$ cat src/rtl/stall_fifo.sv
// Elastic FWFT buffer behind the shiftbuffer pipeline; raises o_stall while p_margin slots of headroom remain.
// Write-to-read latency 1 cycle; words arriving while full (and not popping) are dropped and flag o_overflow.
module stall_fifo #(
    parameter int p_width  = 8,
    parameter int p_depth  = 16,
    parameter int p_margin = 7
) (
    input  logic                         i_clk,
    input  logic                         i_rst,
    input  logic [p_width-1:0]           in,
    input  logic                         in_valid,
    output logic                         o_stall,
    output logic [p_width-1:0]           out,
    output logic                         out_valid,
    input  logic                         i_ready,
    output logic [$clog2(p_depth+1)-1:0] o_count,
    output logic                         o_overflow
);

    localparam int CW = $clog2(p_depth + 1);
    localparam int PW = (p_depth > 1) ? $clog2(p_depth) : 1;

    localparam logic [CW-1:0] DEPTH_C  = CW'(p_depth);
    localparam logic [CW-1:0] STALL_AT = CW'(p_depth - p_margin);
    localparam logic [CW-1:0] ONE_C    = CW'(1);
    localparam logic [PW-1:0] LAST_PTR = PW'(p_depth - 1);

    logic [p_width-1:0] mem [p_depth];

    logic [PW-1:0] rd_ptr;
    logic [PW-1:0] wr_ptr;
    logic [PW-1:0] rd_next;
    logic [PW-1:0] wr_next;
    logic [CW-1:0] count;

    logic pop;
    logic push;
    logic drop;
    logic empty_after_pop;

    assign pop  = out_valid & i_ready;
    assign push = in_valid & ((count < DEPTH_C) | pop);
    assign drop = in_valid & (count == DEPTH_C) & ~pop;

    // Queue is empty once this cycle's pop (if any) retires; a push then goes straight to the head.
    assign empty_after_pop = pop ? (count == ONE_C) : (count == '0);

    always_comb begin
        rd_next = rd_ptr;
        if (pop) begin
            rd_next = (rd_ptr == LAST_PTR) ? '0 : rd_ptr + PW'(1);
        end
    end

    always_comb begin
        wr_next = wr_ptr;
        if (push) begin
            wr_next = (wr_ptr == LAST_PTR) ? '0 : wr_ptr + PW'(1);
        end
    end

    always_ff @(posedge i_clk) begin
        if (push) begin
            mem[wr_ptr] <= in;
        end
    end

    always_ff @(posedge i_clk or posedge i_rst) begin
        if (i_rst) begin
            rd_ptr     <= '0;
            wr_ptr     <= '0;
            count      <= '0;
            out        <= '0;
            out_valid  <= 1'b0;
            o_overflow <= 1'b0;
        end else begin
            rd_ptr <= rd_next;
            wr_ptr <= wr_next;

            if (push && !pop) begin
                count <= count + ONE_C;
            end else if (pop && !push) begin
                count <= count - ONE_C;
            end

            // Head register: bypass into an empty queue, otherwise read ahead only from written slots.
            if (push && empty_after_pop) begin
                out <= in;
            end else if (pop && (count > ONE_C)) begin
                out <= mem[rd_next];
            end

            out_valid <= ~empty_after_pop | push;

            if (drop) begin
                o_overflow <= 1'b1;
            end
        end
    end

    assign o_count = count;
    assign o_stall = (count >= STALL_AT);

endmodule
$ cat config.mk
export PLATFORM = ihp-sg13g2
export DESIGN_NAME = stall_fifo
export DESIGN_NICKNAME = d
export VERILOG_FILES = /design/src/rtl/stall_fifo.sv
export SDC_FILE = /design/constraint.sdc
export NUM_CORES = 1
export LEC_CHECK = 0
export BUFFER_PORTS_ARGS = -buffer_cell sg13g2_buf_2
export CAP_MARGIN = 20
export CORE_ASPECT_RATIO = 1.1
export CORE_MARGIN = 20
export CORE_UTILIZATION = 55
export CTS_CLUSTER_DIAMETER = 50
export DETAILED_ROUTE_END_ITERATION = 6
export PLACE_DENSITY = 0.76
export SYNTH_ARGS = -nofsm -noshare
export SYNTH_HDL_FRONTEND = slang
export SYNTH_SLANG_ARGS = --single-unit
$ cat constraint.sdc
create_clock -name i_clk -period 2.8 [get_ports i_clk]
set_input_delay 0.28 -clock i_clk [delete_from_list [all_inputs] [get_ports i_clk]]
set_output_delay 0.28 -clock i_clk [all_outputs]
set_load 0.02 [all_outputs]
[Word-level counts from Yosys, hierarchy flattened]
Memories as Yosys holds them, arrays and structs flattened.
Index checks and enable logic that the tools add are counted.
Operators by class
  $lt $le $gt $ge: 3
  bitwise logic cells: 8
  multiply operators: 0
  div/mod/pow operators: 0
  mux-type cells: 10
  eq/ne operators: 4
  $add $sub $neg: 4
  reductions and logical operators: 9
  shift operators: 0
Operators with widths (number)
  two-way mux 8 bit: 2
  two-way mux 4 bit: 3
  two-way mux 5 bit: 2
  adder 4 x 1 -> 4 bit, second input constant: 2
  == test 4 bit, second input constant: 2
  adder 5 x 1 -> 5 bit, second input constant: 1
  == test 5 x 1 -> 1 bit, second input constant: 1
  == test 5 bit, second input constant: 1
  >= comparator 5 x 4 -> 1 bit, second input constant: 1
  greater-than comparator 5 x 1 -> 1 bit, second input constant: 1
  logical NOT 5 bit: 1
  < comparator 5 bit, second input constant: 1
  subtractor 5 x 1 -> 5 bit, second input constant: 1
  bitwise AND 1 bit: 4
  logical AND 1 bit: 4
  nonzero test 2 bit: 2
  two-way mux 1 bit: 3
  logical NOT 1 bit: 2
  NOT 1 bit: 2
  OR 1 bit: 2
Storage, ports and cells
  output and inout bits: 16
  bits of input ports: 12
  register bits: 23
  latch bits: 0
  memory bits (writable): 128
  bits in read-only memories: 0
  memories kept: 1
Memory list
  mem: depth 16, width 8, read ports 1, clocked after memory_dff 0, write ports 1, RTL line 28  | logic [p_width-1:0] mem [p_depth];

[Longest topological paths before layout]
Gate-level depths: netlist of the first run.
  word-level depth: 7
  depth in mapped cells: 10

[Least setup slack after synthesis of the first run]
No wires, ideal clock.
  path kind: register -> register
  start point: register out_valid
  end point: register out[3]
  data arrival time: 1.172 ns
  setup slack: 1.504 ns
  stages on the path, launching flop included: 10
  buffers on the path: 3
  path through: dfrbpq_1 buf_8 and2_1 buf_4 mux2_1 buf_2 or3_1 a221oi_1 a221oi_1 nor2b_1
Between the ends
  longest elaborated chain between the ends: 5
RTL lines
  start, declared: RTL line 14  | output logic out_valid,
  start signal, assigned: RTL line 93  | out_valid <= ~empty_after_pop | push;
  bitwise AND 1 bit *: RTL line 41  | assign pop = out_valid & i_ready;
  two-way mux 4 bit or OR 1 bit (tied branches): RTL line 50, 42
  memory (16 x 8 bit) or bitwise AND 1 bit (tied branches)
  two-way mux 8 bit or logical AND 1 bit (tied branches): RTL line 89, 87
  two-way mux 8 bit or nonzero test 2 bit (tied branches)
  end signal, assigned: RTL line 88  | out <= in;
  end signal, assigned: RTL line 90  | out <= mem[rd_next];
  end, declared: RTL line 13  | output logic [p_width-1:0] out,
Every way passes the cells marked *; elsewhere a longest branch is shown, timed or not. The select of a mux whose other input is x is not followed.
A chain may end at the register's enable or synchronous reset.

[Worst setup path in the final report of the first run]
  start point: register rd_ptr[2]
  end point: register out[3]
Between the ends
  longest elaborated chain between the ends: 6
RTL lines
  start, declared: RTL line 30  | logic [PW-1:0] rd_ptr;
  start signal, assigned: RTL line 77  | rd_ptr <= rd_next;
  adder 4 x 1 -> 4 bit or == test 4 bit (tied branches): RTL line 51  | rd_next = (rd_ptr == LAST_PTR) ? '0 : rd_ptr + PW'(1);
  two-way mux 4 bit: RTL line 51
  two-way mux 4 bit *: RTL line 50  | if (pop) begin
  memory (16 x 8 bit) *
  two-way mux 8 bit *: RTL line 89  | end else if (pop && (count > ONE_C)) begin
  two-way mux 8 bit *: RTL line 87  | if (push && empty_after_pop) begin
Marked as above.

==> flow_summary_export.csv, run 1 <==
group,metric,value,unit
outcome,outcome,"finished with violations",
outcome,violations,"fanout limit",
cells_and_area,area_growth,14.4,%
logic_synthesis,synthCells,707,
drt,drt-initial-drc-count,394,
worst_setup_path,cp.arrival,2.10,ns
drt,vias,6037,
sta,setup-tns-final,0,ns
worst_setup_path,slowest_delay,0.31,ns
die,io_pins,28,
sta,final-max-slew-violation-count,0,
worst_setup_path,crit_required,3.05,ns
logic_synthesis,synth_most_common_cell,"dfrbpq_1",
drt,detail-route-antenna-nets,0,
die,core-area,0.0269,mm2
logic_synthesis,synth_top_area_share,48.6,%
drt,routedWlPerCell,32.5,um
placed_design,gp_congestion,0.470,
global_route,grt_pass1_vias,6053,
sta,worstMarginPinSlew,0.767,ns
cells_and_area,diodes,0,
logic_synthesis,synthTopCellsByArea,"dfrbpq_1 49%, mux2_1 18%, mux4_1 8.3%, a221oi_1 2.6%, o21ai_1 2.1%",
worst_setup_path,rr_startpoint,"rd_ptr[2]",
logic_synthesis,synth.avg_cell_area,21.5,um2
die,row_count,45,
die,initial_utilization,56.6,%
sta,drv_fanout,1,
logic_synthesis,ys.flop_type,"dfrbpq_1",
worst_setup_path,cp_top_family,"buffers and inverters",
logic_synthesis,synth_area,0.0152,mm2
hold_path,hp-class,"in2reg",
worst_setup_path,path_class,"reg2reg",
clock_tree,cts_tree,"built",
hold_path,hold_path.startpoint,"in[0]",
sta,skew,0.0144,ns
clock_tree,cts_setup_buffers,0,
pwr,powerDensity,573,mW/mm2
logic_synthesis,synthTopCellsByCount,"151 x dfrbpq_1, 148 x mux2_1, 37 x nor2_1",
logic_synthesis,synth-seq-cells,151,
logic_synthesis,ys_warn_count,1,
sta,relSlewSlack,69.4,%
die,die_h,214,um
placed_design,place_ws,0.951,ns
worst_setup_path,worst-path-buf-inv,3,
sta,hold_viol_final,0,
clock_tree,htree_levels,5,
clock_tree,numCtsBuffers,49,
sta,fin_crit_sh,66.1,%
worst_setup_path,setup.worst_path.end_class,"flip-flop",
pwr,vdd_ir_drop_max,10.3,mV
global_route,grt_usage,9.33,%
die,die_w,199,um
global_route,grt_start_max_net_pins,17,
clock_tree,clk_pin_slew_worst_paths,0.03,ns
drt,first_pass_iters,4,
clock_tree,clkLatencyLatePin,0.38,ns
pwr,total_power,0.00997,W
logic_synthesis,synth_seq_area_share,48.6,%
global_route,grt_pass1_wl,44.6,mm
drt,viasPerCell,6.72,
drt,drc_errors,0,
sta,setup_viol,0,
cells_and_area,final_nets,904,
clock_tree,cts_resized,0,
die,tap_cells,0,
clock_tree,cts-hold-fix-buffers,0,
logic_synthesis,yosys.area.top_type,"dfrbpq_1",
worst_setup_path,crit_start,"rd_ptr[2]",
global_route,antenna_found_initial,0,
sta,rsz0062_at_grt,"false",
logic_synthesis,synth.distinct_cells,35,
worst_setup_path,critical_path.cell_chain,"inv_1 > buf_1 > buf_1 > mux4_1 > a22oi_1 > nand2_1 > a221oi_1 > nor2b_1",
cells_and_area,final_util,64.8,%
sta,fmax,540,MHz
die,die-area,0.0426,mm2
clock_tree,clk_path_buf_depth,3,
sta,final.setup.worst_slack,0.949,ns
clock_tree,clock-sinks,151,
placed_design,port_buffers,27,
worst_setup_path,worstSetupStartpointType,"flip-flop",
sta,fin_crit,1.85,ns
worst_setup_path,cp_common_cell,"buf_1",
worst_setup_path,crit_slowest_cell,"buf_1",
clock_tree,clock-root-buffer,"buf_8",
placed_design,place_hpwl,21.5,mm
worst_setup_path,cp_max_fo,8,
cells_and_area,drive_gt1_share,10.0,%
drt,drt_wl_total,29.2,mm
flow_run,maxCapViolations,0,
pwr,p_leak,713,nW
cells_and_area,nFillCells,1256,
global_route,gr-total-overflow,0,
## stage by stage
step / cell area, um2 / hold WS [ns] / instances
final: 17400 / 0.135 / 899
after global routing: 17400 / 0.0822 / 899
after CTS: 17400 / 0.120 / 899
after detailed placement: 15800 / 0.279 / 841
after global placement: 15800 / 0.274 / 841
after floorplan: 16100 / 0.297 / 834
## path summary, 6_finish.rpt
| kind | endpoint | slack, ns | depth (start not counted) |
|---|---|---|---|
| max | out[3] | 0.95 | 8 |
| min | mem[8][0] | 0.13 | 2 |
| max reg2reg | out[3] | 0.95 | 8 |
| min in group asynchronous | wr_ptr[1] | 0.21 | 2 |
| min reg2reg | o_overflow | 0.29 | 1 |
| max in group asynchronous | o_overflow | 2.11 | 4 |
## cell type report
type / instances / area (um2) / share of cell area [%]
clock buffer: 49 / 1500 / 8.64
clock inverter: 9 / 49.0 / 0.282
inverter: 13 / 76.2 / 0.438
multi-input combinational: 459 / 6740 / 38.7
sequential: 151 / 7400 / 42.5
tie: 128 / 929 / 5.34
timing repair buffer: 90 / 704 / 4.05
## routing by layer
metal	vias to the layer above	track usage, %	wire, um
Metal1	2980	-	-
Metal2	2800	24.3	15000
Metal3	254	13.6	12200
Metal4	3	0.826	2040
Metal5	-	0	8
## logic make-up (layout without fill, tap and decap cells)
kind of cell	count (synthesis)	after routing	share of synthesized area, %
other cells	1	128	0.0477
flops	151	151	48.6
compound gates	104	104	7.58
buf+inv	96	161	6.98
xor+xnor	14	14	1.34
simple gates	160	160	9.47
mux	181	181	25.9
## cells in the final DEF (no fill, tap or decap), drive strengths merged
| cell type | instances |
|---|---|
| or3 | 4 |
| mux4 | 33 |
| and2 | 10 |
| or4 | 1 |
| a22oi | 20 |
| nor2b | 13 |
| a221oi | 27 |
| a21o | 6 |
| or2 | 4 |
| tiehi | 128 |
| nand2b | 23 |
| and4 | 1 |
| buf | 139 |
| nand4 | 3 |
| nor4 | 6 |
| nor3 | 23 |
| inv | 22 |
| mux2 | 148 |
| nand3b | 2 |
| nand3 | 6 |
| o21ai | 36 |
| nor2 | 43 |
| a21oi | 15 |
| xnor2 | 14 |
| nand2 | 18 |
| and3 | 3 |
| dfrbpq | 151 |
## worst reg2reg max path: stages (launching register included)
cell	delay (ns)
dfrbpq_1	0.25
inv_1	0.16
buf_1	0.31
buf_1	0.30
mux4_1	0.29
a22oi_1	0.09
nand2_1	0.10
a221oi_1	0.17
nor2b_1	0.05
## power by group
| group | internal [W] | switching [W] |
|---|---|---|
| Sequential | 0.00425 | 0.000517 |
| Clock | 0.00170 | 0.000747 |
| Combinational | 0.00150 | 0.00125 |
## flip-flops by register name, summed over array words and instances (netlist names)
| name | count |
|---|---|
| wr_ptr | 4 |
| mem | 128 |
| rd_ptr | 4 |
| out | 8 |
| o_overflow | 1 |
| out_valid | 1 |
| o_count | 5 |
Power figures use the tool's default switching activity.
==> run 2: changes to the inputs <==
- ABC_AREA: not set -> 1
- PLACE_DENSITY: 0.76 -> 0.8
- clock period: 2.8 -> 1.68 ns (I/O delays scaled with it)
==> flow_summary_export.csv, run 2 <==
group,metric,value,unit
sta,setup_viol,0,
worst_setup_path,crit_slowest_cell,"dfrbpq_1",
drt,first_pass_iters,5,
logic_synthesis,synth.distinct_cells,27,
clock_tree,clock-root-buffer,"buf_8",
logic_synthesis,synth-seq-cells,151,
clock_tree,clk_pin_slew_worst_paths,0.03,ns
cells_and_area,regMostFlops,"mem",
pwr,powerDensity,991,mW/mm2
logic_synthesis,ys.flop_type,"dfrbpq_1",
die,die_w,191,um
die,tap_cells,0,
drt,viasPerCell,5.93,
sta,skew,0.00549,ns
worst_setup_path,worstSetupStartpointType,"flip-flop",
global_route,antenna_found_initial,0,
worst_setup_path,cp_max_fo,8,
clock_tree,cts_tree,"built",
hold_path,hold_path_depth,3,
die,io_pins,28,
global_route,grt_usage,9.72,%
clock_tree,htree_levels,5,
placed_design,port_buffers,27,
worst_setup_path,r2r_slack,0.13,ns
logic_synthesis,synthTopCellsByArea,"dfrbpq_1 53%, nand2_1 10%, o21ai_1 8.9%, nand3_1 8.2%, nand2b_1 4.8%",
sta,drv_fanout,1,
drt,routed-wl-metal4,1.52,mm
sta,final-max-slew-violation-count,0,
sta,fin_crit_sh,92.0,%
cells_and_area,largest_reg_flops,128,
drt,drc_errors,0,
cells_and_area,layout_commonest_cell,"nand2_1",
cells_and_area,drive_gt1_share,10.7,%
placed_design,place_area,0.0153,mm2
cells_and_area,nFillCells,1135,
sta,worstMarginPinSlew,0.290,ns
global_route,grt_start_max_net_pins,17,
placed_design,placedCellCount,1097,
sta,fin_crit,1.55,ns
worst_setup_path,rr_endpoint,"out[5]",
worst_setup_path,cp.arrival,1.80,ns
global_route,grt_pass1_vias,6754,
worst_setup_path,path_class,"reg2reg",
die,core-area,0.0245,mm2
clock_tree,clk_path_buf_depth,3,
drt,wl_metal3,12.4,mm
logic_synthesis,synth_seq_area_share,53.5,%
worst_setup_path,rr_worst_depth,15,
sta,hold_viol_final,0,
worst_setup_path,setup.worst_path.end_class,"flip-flop",
sta,relSlewSlack,88.4,%
cells_and_area,diodes,0,
global_route,grt_pass1_wl,44.1,mm
logic_synthesis,synthCells,892,
drt,drt_wl_total,28.2,mm
placed_design,gp_congestion,0.518,
sta,fmax,647,MHz
logic_synthesis,synth.avg_cell_area,15.5,um2
drt,vias,6857,
worst_setup_path,critical_path.cell_chain,"nand2_2 > nor2_2 > nand2_2 > nand2_2 > nand2_2 > inv_4 > buf_4 > nand3_1 > nand3_1 > nand2_1 > nor2b_1 > nor2b_1 > nand2_1 > nand2_1 > nand2_1",
die,die_h,206,um
worst_setup_path,slowest_delay,0.20,ns
placed_design,place_hpwl,20.5,mm
clock_tree,clkLatencyLatePin,0.37,ns
drt,routedWlPerCell,24.4,um
die,die-area,0.0395,mm2
logic_synthesis,synthTopCellsByCount,"197 x nand2_1, 151 x dfrbpq_1, 136 x o21ai_1",
clock_tree,cts-hold-fix-buffers,0,
cells_and_area,final_cell_mix,"196 x nand2_1, 151 x dfrbpq_1, 136 x o21ai_1",
cells_and_area,fin_area,0.0169,mm2
logic_synthesis,yosys.area.top_type,"dfrbpq_1",
outcome,violations,"fanout limit",
hold_path,hold_path.startpoint,"in[0]",
hold_path,hp-class,"in2reg",
clock_tree,clock-sinks,151,
die,initial_utilization,56.5,%
worst_setup_path,crit_required,1.93,ns
worst_setup_path,rr_startpoint,"out_valid",
logic_synthesis,synth_area,0.0138,mm2
outcome,outcome,"finished with violations",
clock_tree,numCtsBuffers,49,
pwr,vdd_ir_drop_max,28.2,mV
sta,rsz0062_at_grt,"true",
die,row_count,43,
pwr,p_leak,588,nW
logic_synthesis,ys_warn_count,1,
drt,detail-route-antenna-nets,0,
global_route,gr-total-overflow,0,
pwr,total_power,0.0168,W
sta,hold_slack,0.0495,ns
flow_run,maxCapViolations,0,
cells_and_area,layout.cells.non_filler,1156,
drt,drt-initial-drc-count,502,
logic_synthesis,synth_top_area_share,53.5,%
logic_synthesis,synth_most_common_cell,"nand2_1",
drt,wl_metal2,14.2,mm
worst_setup_path,setup.worst_path.end,"out[5]",
cells_and_area,area_growth,22.5,%
worst_setup_path,crit_start,"out_valid",
cells_and_area,final_nets,1161,
-- run 2: power breakdown --
part	total, W	switching (W)	internal (W)
Sequential	0.00786	0.000626	0.00723
Combinational	0.00486	0.00276	0.00210
Clock	0.00407	0.00124	0.00284
Total	0.0168	0.00462	0.0122
-- run 2: repair_timing --
item	CTS	global route
resized for setup	0	13
setup buffers	0	1
setup endpoints to repair	0	8
-- run 2: worst min path at each step --
stage,to
detailed placement,mem[8][3]
global placement,mem[15][2]
CTS,mem[0][0]
finish,mem[4][0]
global route,mem[0][0]
floorplan,mem[10][0]
-- run 2: per-stage QoR --
stage	util (%)	worst slack (ns)	TNS [ns]
6_report	69.2	0.134	0
3_3_place_gp	62.6	0.108	0
5_1_grt	69.2	-0.0658	-0.220
2_1_floorplan	-	0.335	0
4_1_cts	69.0	0.0449	0
3_5_place_dp	62.6	0.0554	0
-- run 2: layout make-up --
class / count / area [um2] / area share, %
sequential: 151 / 7400 / 43.7
multi-input combinational: 633 / 5620 / 33.1
clock buffer: 49 / 1500 / 8.88
timing repair buffer: 136 / 1170 / 6.90
tie: 128 / 929 / 5.48
inverter: 50 / 279 / 1.65
clock inverter: 9 / 49.0 / 0.289
-- run 2: cells by family after synthesis --
family	count (synthesis)	synth area share (%)
mux	1	0.131
xor+xnor	7	0.735
flops	151	53.5
compound gates	148	9.81
simple gates	477	29.9
other cells	1	0.0525
buf+inv	107	5.90
-- run 2: critical path, delay by kind of cell, from the launching register on --
kind | cells | cell delay [ns]
AND/OR/NAND/NOR | 13 | 1.00
flip-flops | 1 | 0.20
buffers and inverters | 2 | 0.22
-- run 2: routing by layer --
metal / share of wire (%) / track usage [%]
Metal2: 50 / 24.7
Metal3: 44 / 15.2
Metal4: 5.4 / 0.0572
Metal5: 0.19 / 0
==> run 3: changes to the inputs <==
- CORE_MARGIN: 20 -> not set
==> flow_summary_export.csv, run 3 (same netlist as run 2, synthesis figures left out) <==
group,metric,value,unit
outcome,outcome,"finished with violations",
outcome,violations,"fanout limit",
cells_and_area,drive_gt1_share,10.8,%
drt,first_pass_iters,4,
clock_tree,htree_levels,5,
cells_and_area,layout.cells.non_filler,1168,
cells_and_area,area_growth,23.7,%
drt,drc_errors,0,
cells_and_area,final_cell_mix,"194 x nand2_1, 150 x dfrbpq_1, 136 x o21ai_1",
placed_design,port_buffers,27,
sta,drv_fanout,1,
die,die_h,201,um
clock_tree,clkLatencyLatePin,0.37,ns
drt,wl_metal2,14.5,mm
sta,hold_slack,0.0483,ns
drt,vias,6727,
cells_and_area,final_nets,1173,
sta,skew,0.0125,ns
cells_and_area,regMostFlops,"mem",
worst_setup_path,setup.worst_path.end_class,"flip-flop",
sta,fin_crit_sh,92.9,%
clock_tree,clk_path_buf_depth,3,
worst_setup_path,cp_max_fo,8,
die,io_pins,28,
placed_design,placedCellCount,1099,
worst_setup_path,rr_worst_depth,8,
sta,fmax,641,MHz
placed_design,place_ws,-0.173,ns
hold_path,hp-class,"in2reg",
cells_and_area,diodes,0,
worst_setup_path,r2r_slack,0.12,ns
global_route,grt_pass1_wl,43.1,mm
worst_setup_path,cp_common_cell,"nand2_1",
sta,setup-tns-final,0,ns
drt,drt-initial-drc-count,465,
sta,rsz0062_at_grt,"true",
pwr,powerDensity,987,mW/mm2
drt,routed-wl-metal4,1.45,mm
placed_design,gp_congestion,0.455,
die,die-area,0.0375,mm2
worst_setup_path,slowest_delay,0.30,ns
die,row_count,43,
worst_setup_path,crit_slowest_cell,"nand2_1",
drt,wl_metal3,11.8,mm
global_route,grt_pass1_vias,6678,
worst_setup_path,critical_path.cell_chain,"nand2_2 > buf_1 > a21oi_2 > nand2_1 > nor2_1 > nand2_1 > buf_2 > o21ai_1",
flow_run,maxCapViolations,0,
global_route,grt_usage,10.0,%
drt,top_layer,"Metal5",
die,tap_cells,0,
sta,hold_viol_final,0,
worst_setup_path,cp_top_family,"simple AND/OR/NAND/NOR gates",
pwr,p_leak,572,nW
hold_path,hold_path.startpoint,"in[7]",
clock_tree,clock-sinks,151,
clock_tree,cts_tree,"built",
hold_path,hold_path_depth,3,
pwr,vdd_ir_drop_max,32.0,mV
placed_design,place_hpwl,20.3,mm
drt,routedWlPerCell,23.8,um
global_route,grt_start_max_net_pins,17,
worst_setup_path,rr_startpoint,"out_valid",
global_route,antenna_found_initial,0,
worst_setup_path,crit_required,1.91,ns
worst_setup_path,worstSetupStartpointType,"flip-flop",
sta,worstMarginPinSlew,0.315,ns
worst_setup_path,worst-path-buf-inv,2,
clock_tree,clk_pin_slew_worst_paths,0.02,ns
global_route,gr-total-overflow,0,
sta,final.setup.worst_slack,0.120,ns
drt,drt_wl_total,27.8,mm
drt,viasPerCell,5.76,
sta,fin_crit,1.56,ns
die,core-area,0.0245,mm2
die,die_w,186,um
sta,relSlewSlack,87.5,%
clock_tree,numCtsBuffers,49,
worst_setup_path,cp.arrival,1.79,ns
worst_setup_path,rr_endpoint,"mem[5][0]",
drt,detail-route-antenna-nets,0,
sta,final-max-slew-violation-count,0,
clock_tree,clock-root-buffer,"buf_8",
cells_and_area,largest_reg_flops,128,
cells_and_area,layout_commonest_cell,"nand2_1",
die,initial_utilization,56.5,%
hold_path,min_to,"mem[7][7]",
sta,setup_viol,0,
worst_setup_path,path_class,"reg2reg",
## run 3: how the worst max path moves through the flow
stage,to,start,cells past startpoint,slack [ns]
floorplan,out[0],out_valid,15,0.33
global placement,out[3],i_ready,15,-0.14
detailed placement,out[3],i_ready,15,-0.17
CTS,out[3],out_valid,14,0.001
global route,mem[5][5],out_valid,8,-0.06
finish,mem[5][0],out_valid,8,0.12
## run 3: what timing repair did
action | 4_1_cts | 5_1_grt
gates resized for setup | 3 | 21
pin swaps | 0 | 7
setup buffers | 0 | 8
setup endpoints to repair | 5 | 21
cloned | 0 | 0
hold buffers | 3 | 0
hold endpoints to repair | 3 | 0
## run 3: cell type report
type	instances	area [um2]
Clock inverter	9	49.0
Sequential cell	151	7400
Multi-Input combinational cell	633	5620
Inverter	50	279
Timing Repair Buffer	148	1330
Clock buffer	49	1500
Tie cell	128	929
Fill cell	1171	7380
## run 3: power breakdown
part	switching, W	total (W)	internal, W
registers	0.000615	0.00785	0.00723
logic	0.00275	0.00496	0.00221
clock network	0.00125	0.00408	0.00284
## run 3: metal layers
layer	GRT usage, %	vias up
Metal1	-	3494
Metal5	0	-
Metal3	15.7	210
Metal2	25.4	3018
Metal4	0	5
## run 3: worst reg2reg max path, stage delays in order (launching register included)
cell and delay, ns:
dfrbpq_2 0.19, nand2_2 0.08, buf_1 0.09, a21oi_2 0.15, nand2_1 0.12, nor2_1 0.23, nand2_1 0.30, buf_2 0.17
o21ai_1 0.09
## run 3: stage by stage
stage	util (%)	power [W]	instance area (um2)
3_3_place_gp	62.7	0.0124	15400
3_5_place_dp	62.7	0.0125	15400
4_1_cts	69.2	0.0167	17000
2_1_floorplan	-	0.0112	14800
6_report	69.9	0.0169	17100
5_1_grt	69.9	0.0177	17100
